## src/rtl/i2c_read_byte.sv

```systemverilog
// I2C single-register read master: START, addr+W, pointer, repeated START, addr+R,
// one data byte closed by a master NACK, then STOP. One bus phase per PT_CK cycle.
module i2c_read_byte #(
  parameter bit         NACK_ABORT = 1'b1,
  parameter logic [7:0] RDATA_INIT = 8'h00
) (
  input  logic       PT_CK,
  input  logic       RESET,
  input  logic       GO,
  input  logic [7:0] SLAVE_ADDRESS,
  input  logic [7:0] POINTER,
  input  logic       SDAI,
  output logic       SDAO,
  output logic       SCLO,
  output logic       END_OK,
  output logic [7:0] RDATA8,
  output logic       RD_VALID,
  output logic       ACK_OK
);

  typedef enum logic [3:0] {
    IDLE, WAIT_LOW, START_A, START_B,
    B_SETUP, B_HIGH, B_LOW,
    RS_A, RS_B, RS_C, RS_D,
    STOP_A, STOP_B, STOP_C, DONE
  } state_e;

  state_e     state_q, state_d;
  logic [3:0] bitCnt_q, bitCnt_d;
  logic [1:0] byteIdx_q, byteIdx_d;
  logic [7:0] shift_q, shift_d;
  logic [7:0] rdata_q, rdata_d;
  logic       ackFlag_q, ackFlag_d;
  logic       endOk_q, endOk_d;
  logic       rdValid_q, rdValid_d;
  logic       ackOk_q, ackOk_d;

  logic [7:0] txByte;
  logic       txBit;
  logic       lastCell;
  logic       sdaDrive;
  logic       sclDrive;
  logic       unusedAddrBit;

  // The R/W bit is inserted here, so the caller's bit 0 is deliberately dropped.
  assign unusedAddrBit = SLAVE_ADDRESS[0];

  always_comb begin
    case (byteIdx_q)
      2'd0:    txByte = {SLAVE_ADDRESS[7:1], 1'b0};
      2'd1:    txByte = POINTER;
      default: txByte = {SLAVE_ADDRESS[7:1], 1'b1};
    endcase
  end

  assign lastCell = (bitCnt_q == 4'd8);
  // The ACK slot and every cell of the data byte leave SDA released for the slave.
  assign txBit    = (lastCell || byteIdx_q == 2'd3) ? 1'b1 : txByte[~bitCnt_q[2:0]];

  always_ff @(posedge PT_CK or posedge RESET) begin
    if (RESET) begin
      state_q   <= IDLE;
      bitCnt_q  <= '0;
      byteIdx_q <= '0;
      shift_q   <= '0;
      rdata_q   <= RDATA_INIT;
      ackFlag_q <= 1'b0;
      endOk_q   <= 1'b1;
      rdValid_q <= 1'b0;
      ackOk_q   <= 1'b0;
    end else begin
      state_q   <= state_d;
      bitCnt_q  <= bitCnt_d;
      byteIdx_q <= byteIdx_d;
      shift_q   <= shift_d;
      rdata_q   <= rdata_d;
      ackFlag_q <= ackFlag_d;
      endOk_q   <= endOk_d;
      rdValid_q <= rdValid_d;
      ackOk_q   <= ackOk_d;
    end
  end

  always_comb begin
    state_d   = state_q;
    bitCnt_d  = bitCnt_q;
    byteIdx_d = byteIdx_q;
    shift_d   = shift_q;
    rdata_d   = rdata_q;
    ackFlag_d = ackFlag_q;
    endOk_d   = endOk_q;
    rdValid_d = 1'b0;
    ackOk_d   = ackOk_q;
    sdaDrive  = 1'b1;
    sclDrive  = 1'b1;

    case (state_q)
      IDLE: begin
        if (GO) state_d = WAIT_LOW;
      end
      WAIT_LOW: begin
        if (!GO) begin
          state_d = START_A;
          endOk_d = 1'b0;
        end
      end
      START_A: begin
        sdaDrive  = 1'b0;
        ackFlag_d = 1'b1;
        bitCnt_d  = '0;
        byteIdx_d = '0;
        state_d   = START_B;
      end
      START_B: begin
        sdaDrive = 1'b0;
        sclDrive = 1'b0;
        state_d  = B_SETUP;
      end
      B_SETUP: begin
        sclDrive = 1'b0;
        sdaDrive = txBit;
        state_d  = B_HIGH;
      end
      // SDAI is captured on the edge that drops SCL, i.e. the level seen while SCL was high.
      B_HIGH: begin
        sdaDrive = txBit;
        state_d  = B_LOW;
        if (byteIdx_q == 2'd3) begin
          if (!lastCell) shift_d = {shift_q[6:0], SDAI};
        end else if (lastCell && SDAI) begin
          ackFlag_d = 1'b0;
        end
      end
      B_LOW: begin
        sclDrive = 1'b0;
        sdaDrive = txBit;
        if (!lastCell) begin
          bitCnt_d = bitCnt_q + 4'd1;
          state_d  = B_SETUP;
        end else begin
          bitCnt_d = '0;
          if (byteIdx_q == 2'd3) begin
            rdata_d   = shift_q;
            rdValid_d = 1'b1;
            state_d   = STOP_A;
          end else if (NACK_ABORT && !ackFlag_q) begin
            state_d = STOP_A;
          end else begin
            byteIdx_d = byteIdx_q + 2'd1;
            state_d   = (byteIdx_q == 2'd1) ? RS_A : B_SETUP;
          end
        end
      end
      RS_A: begin
        sclDrive = 1'b0;
        state_d  = RS_B;
      end
      RS_B: begin
        state_d = RS_C;
      end
      RS_C: begin
        sdaDrive = 1'b0;
        state_d  = RS_D;
      end
      RS_D: begin
        sdaDrive = 1'b0;
        sclDrive = 1'b0;
        state_d  = B_SETUP;
      end
      STOP_A: begin
        sdaDrive = 1'b0;
        sclDrive = 1'b0;
        state_d  = STOP_B;
      end
      STOP_B: begin
        sdaDrive = 1'b0;
        state_d  = STOP_C;
      end
      STOP_C: begin
        state_d = DONE;
      end
      DONE: begin
        endOk_d = 1'b1;
        ackOk_d = ackFlag_q;
        state_d = IDLE;
      end
      default: begin
        state_d = IDLE;
      end
    endcase
  end

  assign SDAO     = sdaDrive;
  assign SCLO     = sclDrive;
  assign END_OK   = endOk_q;
  assign RDATA8   = rdata_q;
  assign RD_VALID = rdValid_q;
  assign ACK_OK   = ackOk_q;

endmodule

```

## config.mk

```make
export PLATFORM = ihp-sg13g2
export DESIGN_NAME = i2c_read_byte
export DESIGN_NICKNAME = d
export VERILOG_FILES = /design/src/rtl/i2c_read_byte.sv
export SDC_FILE = /design/constraint.sdc
export NUM_CORES = 1
export LEC_CHECK = 0
export ABC_AREA = 1
export BUFFER_PORTS_ARGS = -buffer_cell sg13g2_buf_1
export CAP_MARGIN = 20
export CORE_MARGIN = 20
export CORE_UTILIZATION = 59
export DETAILED_ROUTE_END_ITERATION = 16
export GPL_ROUTABILITY_DRIVEN = 0
export HOLD_SLACK_MARGIN = 0.02
export PLACE_DENSITY_LB_ADDON = 0.1
export SYNTH_ARGS = -nofsm -noshare
export SYNTH_HDL_FRONTEND = slang
export SYNTH_SLANG_ARGS = --single-unit
```

## constraint.sdc

```tcl
create_clock -name PT_CK -period 2.5 [get_ports PT_CK]
set_input_delay 0.375 -clock PT_CK [delete_from_list [all_inputs] [get_ports PT_CK]]
set_output_delay 0.375 -clock PT_CK [all_outputs]
set_load 0.02 [all_outputs]
```

## ihp-sg13g2_excerpts/config.mk

```make
# Excerpt of ihp-sg13g2/config.mk
# The design's config.mk overrides what is set with ?=.
export DONT_USE_CELLS += \
sg13g2_lgcp_1 \
sg13g2_sighold \
sg13g2_slgcp_1 \
sg13g2_dfrbp_2
export IO_PLACER_V ?= Metal2
export IO_PLACER_H ?= Metal3
export MIN_ROUTING_LAYER    ?= Metal2
export MAX_ROUTING_LAYER    ?= Metal5
```

## ihp-sg13g2_excerpts/tech.lef

```lef
# Excerpt of ihp-sg13g2/lef/sg13g2_tech.lef
LAYER Metal1
  TYPE ROUTING ;
  DIRECTION HORIZONTAL ;
  PITCH 0.42 ;
  WIDTH 0.16 ;
END Metal1
LAYER Metal2
  TYPE ROUTING ;
  DIRECTION VERTICAL ;
  PITCH 0.48 ;
  WIDTH 0.20 ;
END Metal2
LAYER Metal3
  TYPE ROUTING ;
  DIRECTION HORIZONTAL ;
  PITCH 0.42 ;
  WIDTH 0.20 ;
END Metal3
LAYER Metal4
  TYPE ROUTING ;
  DIRECTION VERTICAL ;
  PITCH 0.48 ;
  WIDTH 0.20 ;
END Metal4
LAYER Metal5
  TYPE ROUTING ;
  DIRECTION HORIZONTAL ;
  PITCH 0.42 ;
  WIDTH 0.20 ;
END Metal5
# Excerpt of ihp-sg13g2/lef/sg13g2_stdcell.lef
SITE CoreSite
  CLASS CORE ;
  SIZE 0.48 BY 3.78 ;
END CoreSite
```

## ihp-sg13g2_excerpts/setRC.tcl

```tcl
# Excerpt of ihp-sg13g2/setRC.tcl
# Resistance in kohm and capacitance in pF, per um of wire. Final timing uses extracted values instead.
set_layer_rc -layer Metal2 -resistance 2.53519E-03 -capacitance 1.69121E-04
set_layer_rc -layer Metal3 -resistance 1.54329E-03 -capacitance 1.82832E-04
set_layer_rc -layer Metal4 -resistance 6.31424E-04 -capacitance 1.66454E-04
set_layer_rc -layer Metal5 -resistance 6.84051E-04 -capacitance 8.57431E-05
set_wire_rc -signal -resistance 2.07259E-03 -capacitance 1.73072E-04
set_wire_rc -clock -resistance 2.48603E-03 -capacitance 1.44812E-04
```

## ihp-sg13g2_excerpts/cells.lib

```liberty
/* Excerpt of the cell library that the flow read, with its values unchanged. It holds, for a
   selection of cell families, the type with the most instances after synthesis of run 1. Some cells
   of the worst setup path after synthesis of run 1 are included. Some of that path's arcs have
   their delay table, in full. Where several tables fit an arc's edges, the slowest sets its delay;
   tables that set no delay on this path are left out. Everything else is left out. */
/* ihp-sg13g2/lib/sg13g2_stdcell_typ_1p20V_25C.lib */
library (sg13g2_stdcell_typ_1p20V_25C) {
  delay_model : table_lookup;
  capacitive_load_unit (1,pf);
  leakage_power_unit : "1pW";
  time_unit : "1ns";
  voltage_unit : "1V";
  nom_temperature : 25;
  nom_voltage : 1.2;
  operating_conditions (sg13g2_stdcell_typ_1p20V_25C) {
    process : 1;
    temperature : 25;
    voltage : 1.2;
  }
  lu_table_template (TIMING_DELAY_7x7ds1) {
    variable_1 : input_net_transition;
    variable_2 : total_output_net_capacitance;
  }
  cell (sg13g2_a21oi_1) {
    area : 9.072;
    pin (Y) {
      direction : "output";
      function : "!((A1*A2)+B1)";
      max_capacitance : 0.3;
      timing () {
        related_pin : "A1";
        timing_sense : negative_unate;
        timing_type : combinational;
        cell_rise (TIMING_DELAY_7x7ds1) {
          index_1 ("0.0186, 0.0966, 0.174, 0.3294, 0.6408, 1.263, 2.5074");
          index_2 ("0.001, 0.0234, 0.039, 0.0648, 0.108, 0.18, 0.3");
          values ( \
            "0.0469102, 0.178703, 0.268736, 0.417645, 0.666346, 1.08112, 1.77306", \
            "0.0726478, 0.211162, 0.301619, 0.450773, 0.700058, 1.11469, 1.80719", \
            "0.0867366, 0.238452, 0.33006, 0.479457, 0.728737, 1.14493, 1.8359", \
            "0.104241, 0.286579, 0.384197, 0.536899, 0.787412, 1.20277, 1.8944", \
            "0.123357, 0.362764, 0.476565, 0.644055, 0.90416, 1.32262, 2.015", \
            "0.142695, 0.469674, 0.613915, 0.814119, 1.10644, 1.5496, 2.25152", \
            "0.167298, 0.610371, 0.806202, 1.06678, 1.42268, 1.93598, 2.69387" \
          );
        }
      }
    }
    pin (A1) {
      direction : "input";
      capacitance : 0.00301392;
    }
    pin (A2) {
      direction : "input";
      capacitance : 0.00304949;
    }
    pin (B1) {
      direction : "input";
      capacitance : 0.00287829;
    }
  }
  cell (sg13g2_dfrbpq_1) {
    area : 48.9888;
    cell_leakage_power : 510.516;
    pin (Q) {
      direction : "output";
      function : "IQ";
      max_capacitance : 0.3;
    }
    pin (CLK) {
      direction : "input";
      capacitance : 0.00276968;
    }
    pin (D) {
      direction : "input";
      capacitance : 0.00141962;
    }
    pin (RESET_B) {
      direction : "input";
      capacitance : 0.00508666;
    }
    ff (IQ,IQN) {
      clear : "RESET_B'";
      clocked_on : "CLK";
      next_state : "D";
    }
  }
  cell (sg13g2_inv_1) {
    area : 5.4432;
    cell_leakage_power : 63.0032;
    pin (Y) {
      direction : "output";
      function : "!(A)";
      max_capacitance : 0.3;
    }
    pin (A) {
      direction : "input";
      capacitance : 0.00286745;
    }
  }
  cell (sg13g2_nand2_1) {
    area : 7.2576;
    cell_leakage_power : 81.2456;
    pin (Y) {
      direction : "output";
      function : "!(A*B)";
      max_capacitance : 0.3;
    }
    pin (A) {
      direction : "input";
      capacitance : 0.00288593;
    }
    pin (B) {
      direction : "input";
      capacitance : 0.00297812;
    }
  }
  cell (sg13g2_nor2_1) {
    area : 7.2576;
    cell_leakage_power : 82.9235;
    pin (Y) {
      direction : "output";
      function : "!(A+B)";
      max_capacitance : 0.3;
      timing () {
        related_pin : "B";
        timing_sense : negative_unate;
        timing_type : combinational;
        cell_rise (TIMING_DELAY_7x7ds1) {
          index_1 ("0.0186, 0.0966, 0.174, 0.3294, 0.6408, 1.263, 2.5074");
          index_2 ("0.001, 0.0234, 0.039, 0.0648, 0.108, 0.18, 0.3");
          values ( \
            "0.0354437, 0.167884, 0.257977, 0.406183, 0.654438, 1.06774, 1.75696", \
            "0.0583183, 0.203188, 0.293381, 0.442158, 0.690831, 1.10461, 1.79402", \
            "0.0706742, 0.236449, 0.327929, 0.476635, 0.725244, 1.14, 1.82824", \
            "0.0875366, 0.294866, 0.395804, 0.54924, 0.798443, 1.21217, 1.90141", \
            "0.110238, 0.382659, 0.507416, 0.682432, 0.944948, 1.36212, 2.05097", \
            "0.139966, 0.503209, 0.664244, 0.885028, 1.19355, 1.64636, 2.34522", \
            "0.178398, 0.659607, 0.878351, 1.16965, 1.5666, 2.11326, 2.89652" \
          );
        }
      }
    }
    pin (A) {
      direction : "input";
      capacitance : 0.00304068;
    }
    pin (B) {
      direction : "input";
      capacitance : 0.00291906;
    }
  }
  cell (sg13g2_o21ai_1) {
    area : 9.072;
    pin (Y) {
      direction : "output";
      function : "!((A1+A2)*B1)";
      max_capacitance : 0.3;
      timing () {
        related_pin : "B1";
        timing_sense : negative_unate;
        timing_type : combinational;
        when : "(!A1 * A2)";
        cell_fall (TIMING_DELAY_7x7ds1) {
          index_1 ("0.0186, 0.0966, 0.174, 0.3294, 0.6408, 1.263, 2.5074");
          index_2 ("0.001, 0.0234, 0.039, 0.0648, 0.108, 0.18, 0.3");
          values ( \
            "0.0305325, 0.125421, 0.189685, 0.295857, 0.473533, 0.769475, 1.2627", \
            "0.0513187, 0.164905, 0.230136, 0.336448, 0.514298, 0.81075, 1.30396", \
            "0.0623565, 0.198658, 0.268314, 0.376429, 0.554242, 0.850408, 1.34397", \
            "0.0764785, 0.250706, 0.332275, 0.450627, 0.633447, 0.929889, 1.42266", \
            "0.0946925, 0.325776, 0.429484, 0.57201, 0.778373, 1.08925, 1.58432", \
            "0.116567, 0.429012, 0.565673, 0.750947, 1.00547, 1.36629, 1.89842", \
            "0.139551, 0.558188, 0.747135, 0.995308, 1.33004, 1.78661, 2.42144" \
          );
        }
      }
    }
    pin (A1) {
      direction : "input";
      capacitance : 0.00337155;
    }
    pin (A2) {
      direction : "input";
      capacitance : 0.0033406;
    }
    pin (B1) {
      direction : "input";
      capacitance : 0.00320963;
    }
  }
}
```

# Yosys cells after proc, flatten, opt, wreduce, memory -nomap -nowiden
# Cells that the tools add are included.
# totals
register_bits	30
latchBits	0
ramBits	0
rom_bits	0
inputBits	20
output_inout_bits	13
wordCells	82
memories	0
# op_classes
n_addsub	2
mul	0
n_div	0
n_lt_le_gt_ge	1
eq_ne	24
shift	0
muxes	27
bitwise	2
reduce_logical	17
# op_table
operator	n
$pmux 4 s13	1
$eq 4x4->1 const B	8
$mux 4	6
$eq 4x3->1 const B	4
$pmux 8 s2	1
$ne 2x2->1 const B	7
$reduce_or 6->1	2
$mux 1	9
$reduce_and 3->1	3
$eq 4x2->1 const B	2
$mux 2	4
$pmux 4 s2	1
$pmux 1 s2	3
$reduce_bool 2->1	3
$add 4x1->4 const B	1
$eq 4x1->1 const B	1
$logic_not 4->1	1
$lt 3x4->1 const B	1
$pmux 2 s2	1
$reduce_and 2->1	2
$reduce_and 4->1	1
$bmux 1 s3	1
$not 3->3	1
$reduce_or 3->1	1
other kinds (8)	8

# Depth between registers and ports, before layout
# Gate-level depths: netlist of run 1.
# logic_depth
word_depth	6
mapped_depth	10
mapped_depth_nobuf	10

# Worst setup path before layout of run 1
# Ideal clock, no wire load.
# synth_timing
kind	in2out
startpoint	input port POINTER[0]
endpoint	output port SDAO
arrival_time_ns	0.831
required_time_ns	2.125
slack_ns	1.294
cell_stages	8
path_buffers	0
cell_sequence	nor2_1 -> nor2_1 -> a21oi_1 -> o21ai_1 -> nand2_1 -> nand3_1 -> nand2_1 -> nand2_1
# synth_between
elab_chain_len	5
# synth_rtl
element	line_no	text
start: declaration	11	input logic [7:0] POINTER,
$pmux 8 s2	49	case (byteIdx_q)
$bmux 1 s3	58	assign txBit = (lastCell || byteIdx_q == 2'd3) ? 1'b1 : txByte[~bitCnt_q[2:0]];
$mux 1 (implied by the code)	58	
$mux 1	58	
$pmux 1 s2	97	case (state_q)
end: declaration	13	output logic SDAO,
# No other way between the ends. The select of a mux whose other input is x is not followed.

# Worst setup path in the final report of run 1
# layout_timing
startpoint	register bitCnt_q[1]
endpoint	output port SDAO
# layout_between
elab_chain_len	5
elab_cells_between_ends	7
classes_between	1 x eq/ne; 4 x mux; 1 x bitwise; 1 x reduce/logical
# layout_rtl
element	line_no	text
start: declaration	29	logic [3:0] bitCnt_q, bitCnt_d;
start signal: assignment	73	bitCnt_q <= bitCnt_d;
$not 3->3	58	
$bmux 1 s3	58	
$mux 1 (implied by the code)	58	
$mux 1 *	58	
$pmux 1 s2 *	97	
# Mark *: on every way between the ends. The rest lies on a longest branch, timed or not. The select of a mux whose other input is x is not followed.

# Cells and area after synthesis of run 1, for the excerpt's cell types
# synth_cell_usage
cell	n	area_um2
nand2_1	34	246.8
inv_1	31	168.7
dfrbpq_1	30	1469.7
nor2_1	23	166.9
o21ai_1	20	181.4
a21oi_1	12	108.9
types not in the excerpt (17)	52	566.1
total	202	2908.4

# Worst setup path after synthesis of run 1, arc by arc
# Ideal clock, no wire load.
# synth_launch
kind	in2out
port_arrival_ns	0.3750
# synth_arcs
cell	pins	edges	in_slew_ns	load_pF	cell_delay_ns
nor2_1	B->Y	fall->rise	0.0000	0.0030	0.0415
nor2_1	B->Y	rise->fall	0.0479	0.0030	0.0355
a21oi_1	A1->Y	fall->rise	0.0376	0.0033	0.0669
o21ai_1	B1->Y	rise->fall	0.0603	0.0029	0.0504
nand2_1	B->Y	fall->rise	0.0410	0.0031	0.0404
nand3_1	B->Y	rise->fall	0.0306	0.0028	0.0686
nand2_1	A->Y	fall->rise	0.0517	0.0029	0.0379
nand2_1	A->Y	rise->fall	0.0291	0.0200	0.1150
# synth_capture
arrival_time_ns	0.8312
required_time_ns	2.1250
slack_ns	1.2938

==> flow_summary.toml, run 1 <==
[synthesis]
synth_top_area_cell = "dfrbpq_1"
yosys-top-cells-area = "dfrbpq_1 (51%), nand2_1 (8.5%), o21ai_1 (6.2%), inv_1 (5.8%), nor2_1 (5.7%)"
yosys-top-cells-count = "nand2_1 (34), inv_1 (31), dfrbpq_1 (30)"
yosysTopAreaCellShare_pct = 50.53
synth_cell_type_count = 23
synth_area_um2 = 2908
synth.most_common_cell = "nand2_1"
syn_avg_cell_area_um2 = 14.40
ys_seq_area_share_pct = 50.53
synth_seq_cells = 30
synthCells = 202
yosys_warnings = 1
synth_flop_cell = "dfrbpq_1"
syn_nets = 222

[finish]
nets = 268
stdcell_area_um2 = 3262
area_growth_pct = 12.16
final_core_util_pct = 72.94
antenna_cells = 0
instances_no_fill = 248
fillers = 226
drive_gt1_share_pct = 7.661

[setup_path]
critPathRequiredTime_ns = 2.12
ff2ff_path_depth = 9
crit_type = "reg2out"
reg2reg_slack_ns = 1.04
cp_slowest_cell = "dfrbpq_1"
critPathMaxStageDelay_ns = 0.26
cpLargestDelayFamily = "simple AND/OR/NAND/NOR gates"
rr_startpoint = "bitCnt_q[1]"
cp.buffers_inverters = 2
arrival_ns = 1.25
crit_fanout = 8
cpMostUsedCell = "nand2_1"
crit_chain = "inv_1, nand2_1, nand2_1, nand2_1, nand3_1, nand3_1, nand3_1, nand2_1, nand2_1, buf_1"
rr_endpoint = "RDATA8[4]"
worst_setup_path_end_kind = "output port"
setup.worst_path.start_class = "register"

[timing]
hold_violations = 0
maxSlewViolCount = 0
holdWs_ns = 0.2932
tightest_slew_ns = 0.2258
final.setup.tns_ns = 0
slew-limit-headroom_pct = 91.00
rsz0062_at_grt = "no"
fmax_mhz = 616.2
skew_ns = 0.004785
drv_fanout = 0
min_period_over_period_pct = 64.92
finalSetupViolations = 0
period_minus_slack_ns = 1.623

[cts]
clk_latency_ns = 0.21
clk_pin_slew_ns = 0.03
cts.sink_count = 30
cts_resized = 0
cts_setup_buffers = 0
clock_path_buffers = 2
h-tree-depth = 3
cts_tree = "done"
numCtsBuffers = 9
cts_hold_buf = 0
clockRootBuffer = "buf_4"

[power]
power_frac_clock_pct = 18.3
ir_worst_vdd_mv = 4.127
intPower_w = 0.0009784
swShare_pct = 26.31
total_leakage_power_nw = 88.78
p_per_area_nw_per_um2 = 407.0
combPwrFrac_pct = 22.7
pwr-share-seq_pct = 59.0
switchingPower_w = 0.0003494

[worst_hold_path]
worstHoldPathType = "reg2reg"
worstHoldStart = "shift_q[1]"
hold_path_end = "shift_q[1]"
worstHoldPathCells = 2

[floorplanning]
die-area_um2 = 12150
core_um2 = 4473
initial_core_util_pct = 65.03
die_width_um = 110.2
io_pins = 33
rows = 17
taps = 0
die_h_um = 110.2

[place]
dpl-instance-area_um2 = 3121
hpwl_um = 3957
io_buffer_count = 31
placed_cells = 237

[detailed_routing]
dr.pass1.iters = 4
via_per_inst = 5.685
vias = 1410
wl_per_cell_um = 19.90
ant_nets = 0
wl_um = 4935
drc = 0
drtIter0Drc = 96

[run]
cap_violations = 0

[global_route]
grt_antenna_before_repair = 0
grt_usage_pct = 6.096
grt_pass1_vias = 1474
grt_overflow_total = 0
grt_first_pass_wirelength_um = 8431
grt_max_degree = 9

[run_status]
run_status = "completed"
[layout by cell type (no fill, tap or decap)]
cell type / netlist / layout
inv_2: 1 / 1
a21oi_1: 12 / 12
a22oi_1: 1 / 1
nand3b_1: 2 / 2
nand2b_1: 6 / 6
inv_1: 31 / 33
nand2_1: 34 / 34
o21ai_1: 20 / 20
buf_1: 0 / 39
nand3_1: 17 / 17
dfrbpq_1: 30 / 30
nand4_1: 2 / 2
a21oi_2: 2 / 2
mux2_1: 2 / 2
nor2_1: 23 / 23
a21o_1: 2 / 2
nor2b_1: 2 / 2
nor3_1: 4 / 4
buf_4: 1 / 9
nor2_2: 5 / 5
inv_4: 1 / 1
nand2_2: 1 / 1
[cells by family (layout without fill, tap and decap cells)]
family / after synthesis / after routing / synth area share, %
buffers and inverters: 37 / 83 / 8.859
DFF: 30 / 30 / 50.53
and+or+nand+nor: 96 / 96 / 27.14
muxes: 2 / 2 / 1.248
AOI/OAI and AO/OA: 37 / 37 / 12.23
[worst min-delay path, stage by stage (launching register included)]
cell and delay (ns):
dfrbpq_1 0.18, nand2_1 0.04, o21ai_1 0.04
[state kept, by name (all words and copies together) (netlist names)]
signal and cells:
state_q 4, byteIdx_q 2, ackFlag_q 1, RD_VALID 1
ACK_OK 1, shift_q 8, RDATA8 8, bitCnt_q 4
END_OK 1
[layer usage]
metal / up-vias / wire, µm / track usage, %
Metal3: 23 / 2372 / 9.856
Metal5: - / 0 / 0
Metal4: 0 / 68 / 0
Metal2: 625 / 2493 / 15.20
Metal1: 762 / - / -
[stage by stage]
stage	power, W	worst slack (ns)
after CTS	0.001333	0.8790
final	0.001328	0.8771
after detailed placement	0.001090	1.071
after global placement	0.001076	1.125
after floorplan	0.001016	1.294
after global routing	0.001406	0.6852
[power groups by stage]
stage          logic [W]  clock network [W]  registers (W)
2_1_floorplan   0.000239                  0       0.000777
3_3_place_gp    0.000290                  0       0.000785
3_5_place_dp    0.000300                  0       0.000790
4_1_cts         0.000302           0.000248       0.000783
5_1_grt         0.000350           0.000266       0.000790
6_report        0.000301           0.000243       0.000783
[worst max path at each step]
stage | depth (start not counted) | slack (ns) | from | end
3_5_place_dp | 9 | 1.07 | bitCnt_q[1] | RDATA8[4]
5_1_grt | 10 | 0.69 | bitCnt_q[1] | SDAO
6_report | 10 | 0.88 | bitCnt_q[1] | SDAO
2_1_floorplan | 8 | 1.29 | POINTER[0] | SDAO
4_1_cts | 10 | 0.88 | bitCnt_q[1] | SDAO
3_3_place_gp | 10 | 1.13 | POINTER[1] | SDAO
[area by class of cell]
class / instances / area (µm²) / share of cell area [%]
clock buffers: 9 / 130.6 / 4.004
clock inverters: 2 / 10.89 / 0.3337
inverters: 33 / 186.9 / 5.729
multi-input cells: 135 / 1181 / 36.21
flip-flops and latches: 30 / 1470 / 45.05
repair buffers: 39 / 283.0 / 8.676
Power figures use the tool's default switching activity.
==> inputs of run 2 (changes only) <==
Settings changed: CORE_UTILIZATION 59 to 55.
Clock period 2.5 ns to 1.6 ns, I/O delays scaled along.
==> run 2 against run 1 <==
Via count shrank 2.8%. First-iteration DRC count down 28%. Clock-buffer cell count did not move. Die area rose by 4.6%. Critical path depth stayed put. Register-to-register slack got worse by 0.67 ns. Flip-flop and latch count did not move. Power rose by 56%. Final area rose by 0.22%. Utilization is 6.6 points lower. Cell count is the same. Sequential power is 56% higher. Critical path type unchanged. Critical endpoint unchanged. Highest routed layer unchanged.
==> flow_summary.toml, run 2 (synthesis results as in run 1) <==
[run_status]
run_status = "completed"

[timing]
fmax_mhz = 683.9
rsz0062_at_grt = "no"
maxSlewViolCount = 0
tightest_slew_ns = 0.2351
finalSetupViolations = 0
period_minus_slack_ns = 1.462
hold_violations = 0
min_period_over_period_pct = 91.39
slew-limit-headroom_pct = 90.62
final.setup.tns_ns = 0
skew_ns = 0.003381
drv_fanout = 0

[setup_path]
rr_startpoint = "state_q[1]"
reg2reg_slack_ns = 0.37
setup.worst_path.start_class = "register"
arrival_ns = 1.22
rr_endpoint = "RDATA8[7]"
ff2ff_path_depth = 8
critPathRequiredTime_ns = 1.36
crit_fanout = 6
crit_type = "reg2out"
worst_setup_path_end_kind = "output port"

[worst_hold_path]
worstHoldPathType = "in2reg"
hold_path_end = "shift_q[0]"
worstHoldPathCells = 3
worstHoldStart = "SDAI"

[finish]
nets = 268
final_common_cell = "buf_1"
area_growth_pct = 12.41
antenna_cells = 0
instances_no_fill = 248
drive_gt1_share_pct = 8.871
layout_common_cells = "buf_1 (38), nand2_1 (34), inv_1 (32), dfrbpq_1 (30), nor2_1 (22)"

[detailed_routing]
wl_metal3_um = 2213
wl_per_cell_um = 19.79
drtIter0Drc = 69
wl_metal2_um = 2642
via_per_inst = 5.524
wl_um = 4907
drc = 0
metal4_length_um = 52
vias = 1370
dr.pass1.iters = 4
ant_nets = 0
routed.top_layer = "Metal4"

[power]
p_per_area_nw_per_um2 = 634.1
ir_worst_vdd_mv = 5.818
swShare_pct = 26.23
pwr-share-seq_pct = 59.0
switchingPower_w = 0.0005439
intPower_w = 0.001529
combPwrFrac_pct = 22.7
total_leakage_power_nw = 111.2
power_frac_clock_pct = 18.3

[cts]
cts_hold_buf = 0
cts_tree = "done"
clk_latency_ns = 0.22
clock_path_buffers = 2
clk_pin_slew_ns = 0.04
cts.sink_count = 30
h-tree-depth = 3
numCtsBuffers = 9
clockRootBuffer = "buf_4"

[floorplanning]
initial_core_util_pct = 58.98
die-area_um2 = 12710
die_width_um = 112.7
die_h_um = 112.7
rows = 18
taps = 0
io_pins = 33
core_um2 = 4932

[global_route]
grt_max_degree = 9
grt_overflow_total = 0
grt_usage_pct = 5.852
grt_pass1_vias = 1397
grt_first_pass_wirelength_um = 8114
grt_antenna_before_repair = 0

[run]
cap_violations = 0

[place]
hpwl_um = 3901
io_buffer_count = 31
placed_cells = 237
## run 2: changes by cell type in the layout (fill, tap and decap cells not counted)
cell	previous run	this run
nor2_1	23	22
buf_1	39	38
buf_2	0	1
nor2_2	5	6
inv_1	33	32
inv_2	1	2
## run 2: metrics by stage
| stage | utilization (%) | instance area [µm²] | total power, W | hold slack [ns] | setup slack (ns) |
|---|---|---|---|---|---|
| 5_1_grt | 66.30 | 3270 | 0.002190 | 0.2253 | 0.008028 |
| 6_report | 66.30 | 3270 | 0.002073 | 0.2223 | 0.1377 |
| 3_3_place_gp | 63.32 | 3123 | 0.001685 | 0.2793 | 0.3590 |
| 2_1_floorplan | - | 2908 | 0.001587 | 0.2676 | 0.5511 |
| 3_5_place_dp | 63.32 | 3123 | 0.001701 | 0.2831 | 0.3072 |
| 4_1_cts | 66.19 | 3264 | 0.002083 | 0.2250 | 0.06374 |
## run 2: worst max path at each step
stage	start	endpoint	slack, ns	depth (start not counted)
finish	byteIdx_q[1]	SDAO	0.14	10
global route	bitCnt_q[1]	SDAO	0.008	10
CTS	byteIdx_q[0]	SDAO	0.06	10
detailed placement	byteIdx_q[0]	SDAO	0.31	10
global placement	byteIdx_q[0]	SDAO	0.36	10
floorplan	byteIdx_q[0]	SDAO	0.55	9
## run 2: final cells by class
type / count / area, µm²
fill: 281 / 1662
clock buffer: 9 / 130.6
sequential: 30 / 1470
clock inverter: 2 / 10.89
multi-input combinational: 135 / 1185
timing repair buffer: 39 / 284.9
inverter: 33 / 188.7
## run 2: per-layer routing
metal   GRT usage [%]  up-vias
Metal1              -      769
Metal2          15.00      585
Metal3          9.167       16
Metal4              0        0
Metal5              0        -
## run 2: worst max-delay path: stages (launching register included)
cell	delay, ns
dfrbpq_1	0.22
inv_1	0.07
nand2_1	0.13
nand2_1	0.06
nand3_1	0.09
nor2b_1	0.09
nand2_1	0.04
nand3_1	0.09
nand2_1	0.05
nand2_1	0.04
buf_1	0.11
## run 2: what timing repair did
action                                  CTS  global route
setup buffers                             0             0
resized for setup                         0             2
hold endpoints to repair                  0             0
endpoints found under the setup margin    0             1
## run 2: power groups by stage
stage	clock (W)	sequential (W)	combinational (W)
after global routing	0.000418	0.00123	0.000539
after global placement	0	0.00123	0.000456
after CTS	0.000386	0.00122	0.000474
after detailed placement	0	0.00123	0.000471
after floorplan	0	0.00121	0.000373
final	0.000379	0.00122	0.000471
==> inputs of run 3 (changes only) <==
Settings changed: CORE_UTILIZATION 55 to 45, HOLD_SLACK_MARGIN 0.02 to 0.08.
==> run 3 against run 2 <==
Via count up 1.1%. Clock-buffer cell count unchanged. Maximum frequency up 3.6%. First-iteration DRC count down 4.3%. Sequential power about the same. Final area about the same. Flip-flop and latch count unchanged. Utilization down 12 points. Worst hold slack about the same. Clock skew up 0.0019 ns. Sequential share of layout area up 0.086 points. Critical endpoint unchanged. Largest cell class unchanged. Largest power group unchanged. Highest routed layer unchanged.
==> flow_summary.toml, run 3 (synthesis results as in run 1) <==
[run_status]
run_status = "completed"

[timing]
fmax_mhz = 708.8
min_period_over_period_pct = 88.18
finalSetupViolations = 0
holdWs_ns = 0.2220
rsz0062_at_grt = "no"
hold_violations = 0
tightest_slew_ns = 0.2380
final.setup.tns_ns = 0
worst_slack_ns = 0.1892
skew_ns = 0.005289
period_minus_slack_ns = 1.411
slew-limit-headroom_pct = 90.51
drv_fanout = 0
maxSlewViolCount = 0

[global_route]
grt_first_pass_wirelength_um = 8251
grt_pass1_vias = 1464
grt_usage_pct = 5.170
grt_overflow_total = 0
grt_max_degree = 9
grt_antenna_before_repair = 0

[power]
intPower_w = 0.001532
p_per_area_nw_per_um2 = 633.1
combPwrFrac_pct = 22.4
switchingPower_w = 0.0005393
swShare_pct = 26.04
total_leakage_power_nw = 183.6
power_frac_clock_pct = 18.5
power_w = 0.002071
ir_worst_vdd_mv = 4.650
pwr-share-seq_pct = 59.1

[floorplanning]
io_pins = 33
die_h_um = 120.4
initial_core_util_pct = 47.99
rows = 20
die-area_um2 = 14500
taps = 0
die_width_um = 120.4
core_um2 = 6060

[detailed_routing]
drc = 0
metal4_length_um = 63
drtIter0Drc = 66
wl_metal2_um = 2380
wl_metal3_um = 2443
wl_per_cell_um = 19.71
via_per_inst = 5.585
vias = 1385
ant_nets = 0
dr.pass1.iters = 4
routed.top_layer = "Metal4"
wl_um = 4887

[cts]
numCtsBuffers = 9
cts_tree = "done"
cts_setup_buffers = 0
cts.sink_count = 30
clk_latency_ns = 0.22
clk_pin_slew_ns = 0.04
cts_hold_buf = 0
clockRootBuffer = "buf_4"
h-tree-depth = 3
clock_path_buffers = 2
cts_resized = 0

[finish]
layout_common_cells = "buf_1 (39), nand2_1 (34), inv_1 (32), dfrbpq_1 (28), nor2_1 (22)"
multi_input_area_um2 = 1185
nets = 268
fillers = 368
register_area_um2 = 1473
drive_gt1_share_pct = 9.274
antenna_cells = 0
area_growth_pct = 12.48
final_common_cell = "buf_1"

[setup_path]
critPathRequiredTime_ns = 1.36
setup.worst_path.start_class = "register"
ff2ff_path_depth = 8
setup.worst_path.end = "SDAO"
crit_start = "byteIdx_q[1]"
crit_type = "reg2out"
reg2reg_slack_ns = 0.33
rr_endpoint = "RDATA8[7]"
rr_startpoint = "state_q[2]"
arrival_ns = 1.17
crit_fanout = 6
worst_setup_path_end_kind = "output port"

[run]
cap_violations = 0

[place]
io_buffer_count = 31
pre_cts_ws_ns = 0.3227
hpwl_um = 3901

[worst_hold_path]
worstHoldPathType = "in2reg"
run 3: power groups by stage:
stage               Combinational [W]  Sequential (W)  Clock, W
finish                       0.000463         0.00122  0.000384
global route                 0.000532         0.00124  0.000430
CTS                          0.000470         0.00122  0.000399
detailed placement           0.000468         0.00123         0
global placement             0.000459         0.00123         0
floorplan                    0.000373         0.00121         0
run 3: through the flow:
| step | instance area (µm²) | util, % | cells |
|---|---|---|---|
| 2_1_floorplan | 2908 | - | 202 |
| 3_3_place_gp | 3121 | 51.50 | 237 |
| 3_5_place_dp | 3121 | 51.50 | 237 |
| 4_1_cts | 3262 | 53.83 | 248 |
| 5_1_grt | 3271 | 53.98 | 248 |
| 6_report | 3271 | 53.98 | 248 |
run 3: critical path: stages (launching register included):
cell,delay [ns]
dfrbpq_1,0.22
inv_1,0.06
nand2_1,0.11
nand2_1,0.06
nand3_1,0.08
nor2b_1,0.08
nand2_1,0.03
nand3_1,0.10
nand2_1,0.06
nand2_1,0.05
buf_1,0.11
run 3: cell type report:
| class | instances | share of cell area [%] |
|---|---|---|
| timing repair buffer | 39 | 8.652 |
| clock inverter | 2 | 0.3328 |
| clock buffer | 9 | 3.993 |
| inverter | 33 | 5.768 |
| sequential | 30 | 45.04 |
| multi-input combinational | 135 | 36.22 |
run 3: metal layers:
layer	up-vias	GRT usage [%]
Metal2	604	12.17
Metal3	14	8.890
Metal4	0	0
Metal1	767	-
Metal5	-	0
run 3: worst min-delay path by stage:
| stage | startpoint | end | cells past startpoint |
|---|---|---|---|
| 6_report | SDAI | shift_q[0] | 3 |
| 5_1_grt | SDAI | shift_q[0] | 3 |
| 4_1_cts | SDAI | shift_q[0] | 3 |
| 3_5_place_dp | shift_q[4] | shift_q[4] | 2 |
| 3_3_place_gp | shift_q[2] | shift_q[2] | 2 |
| 2_1_floorplan | shift_q[1] | shift_q[1] | 2 |
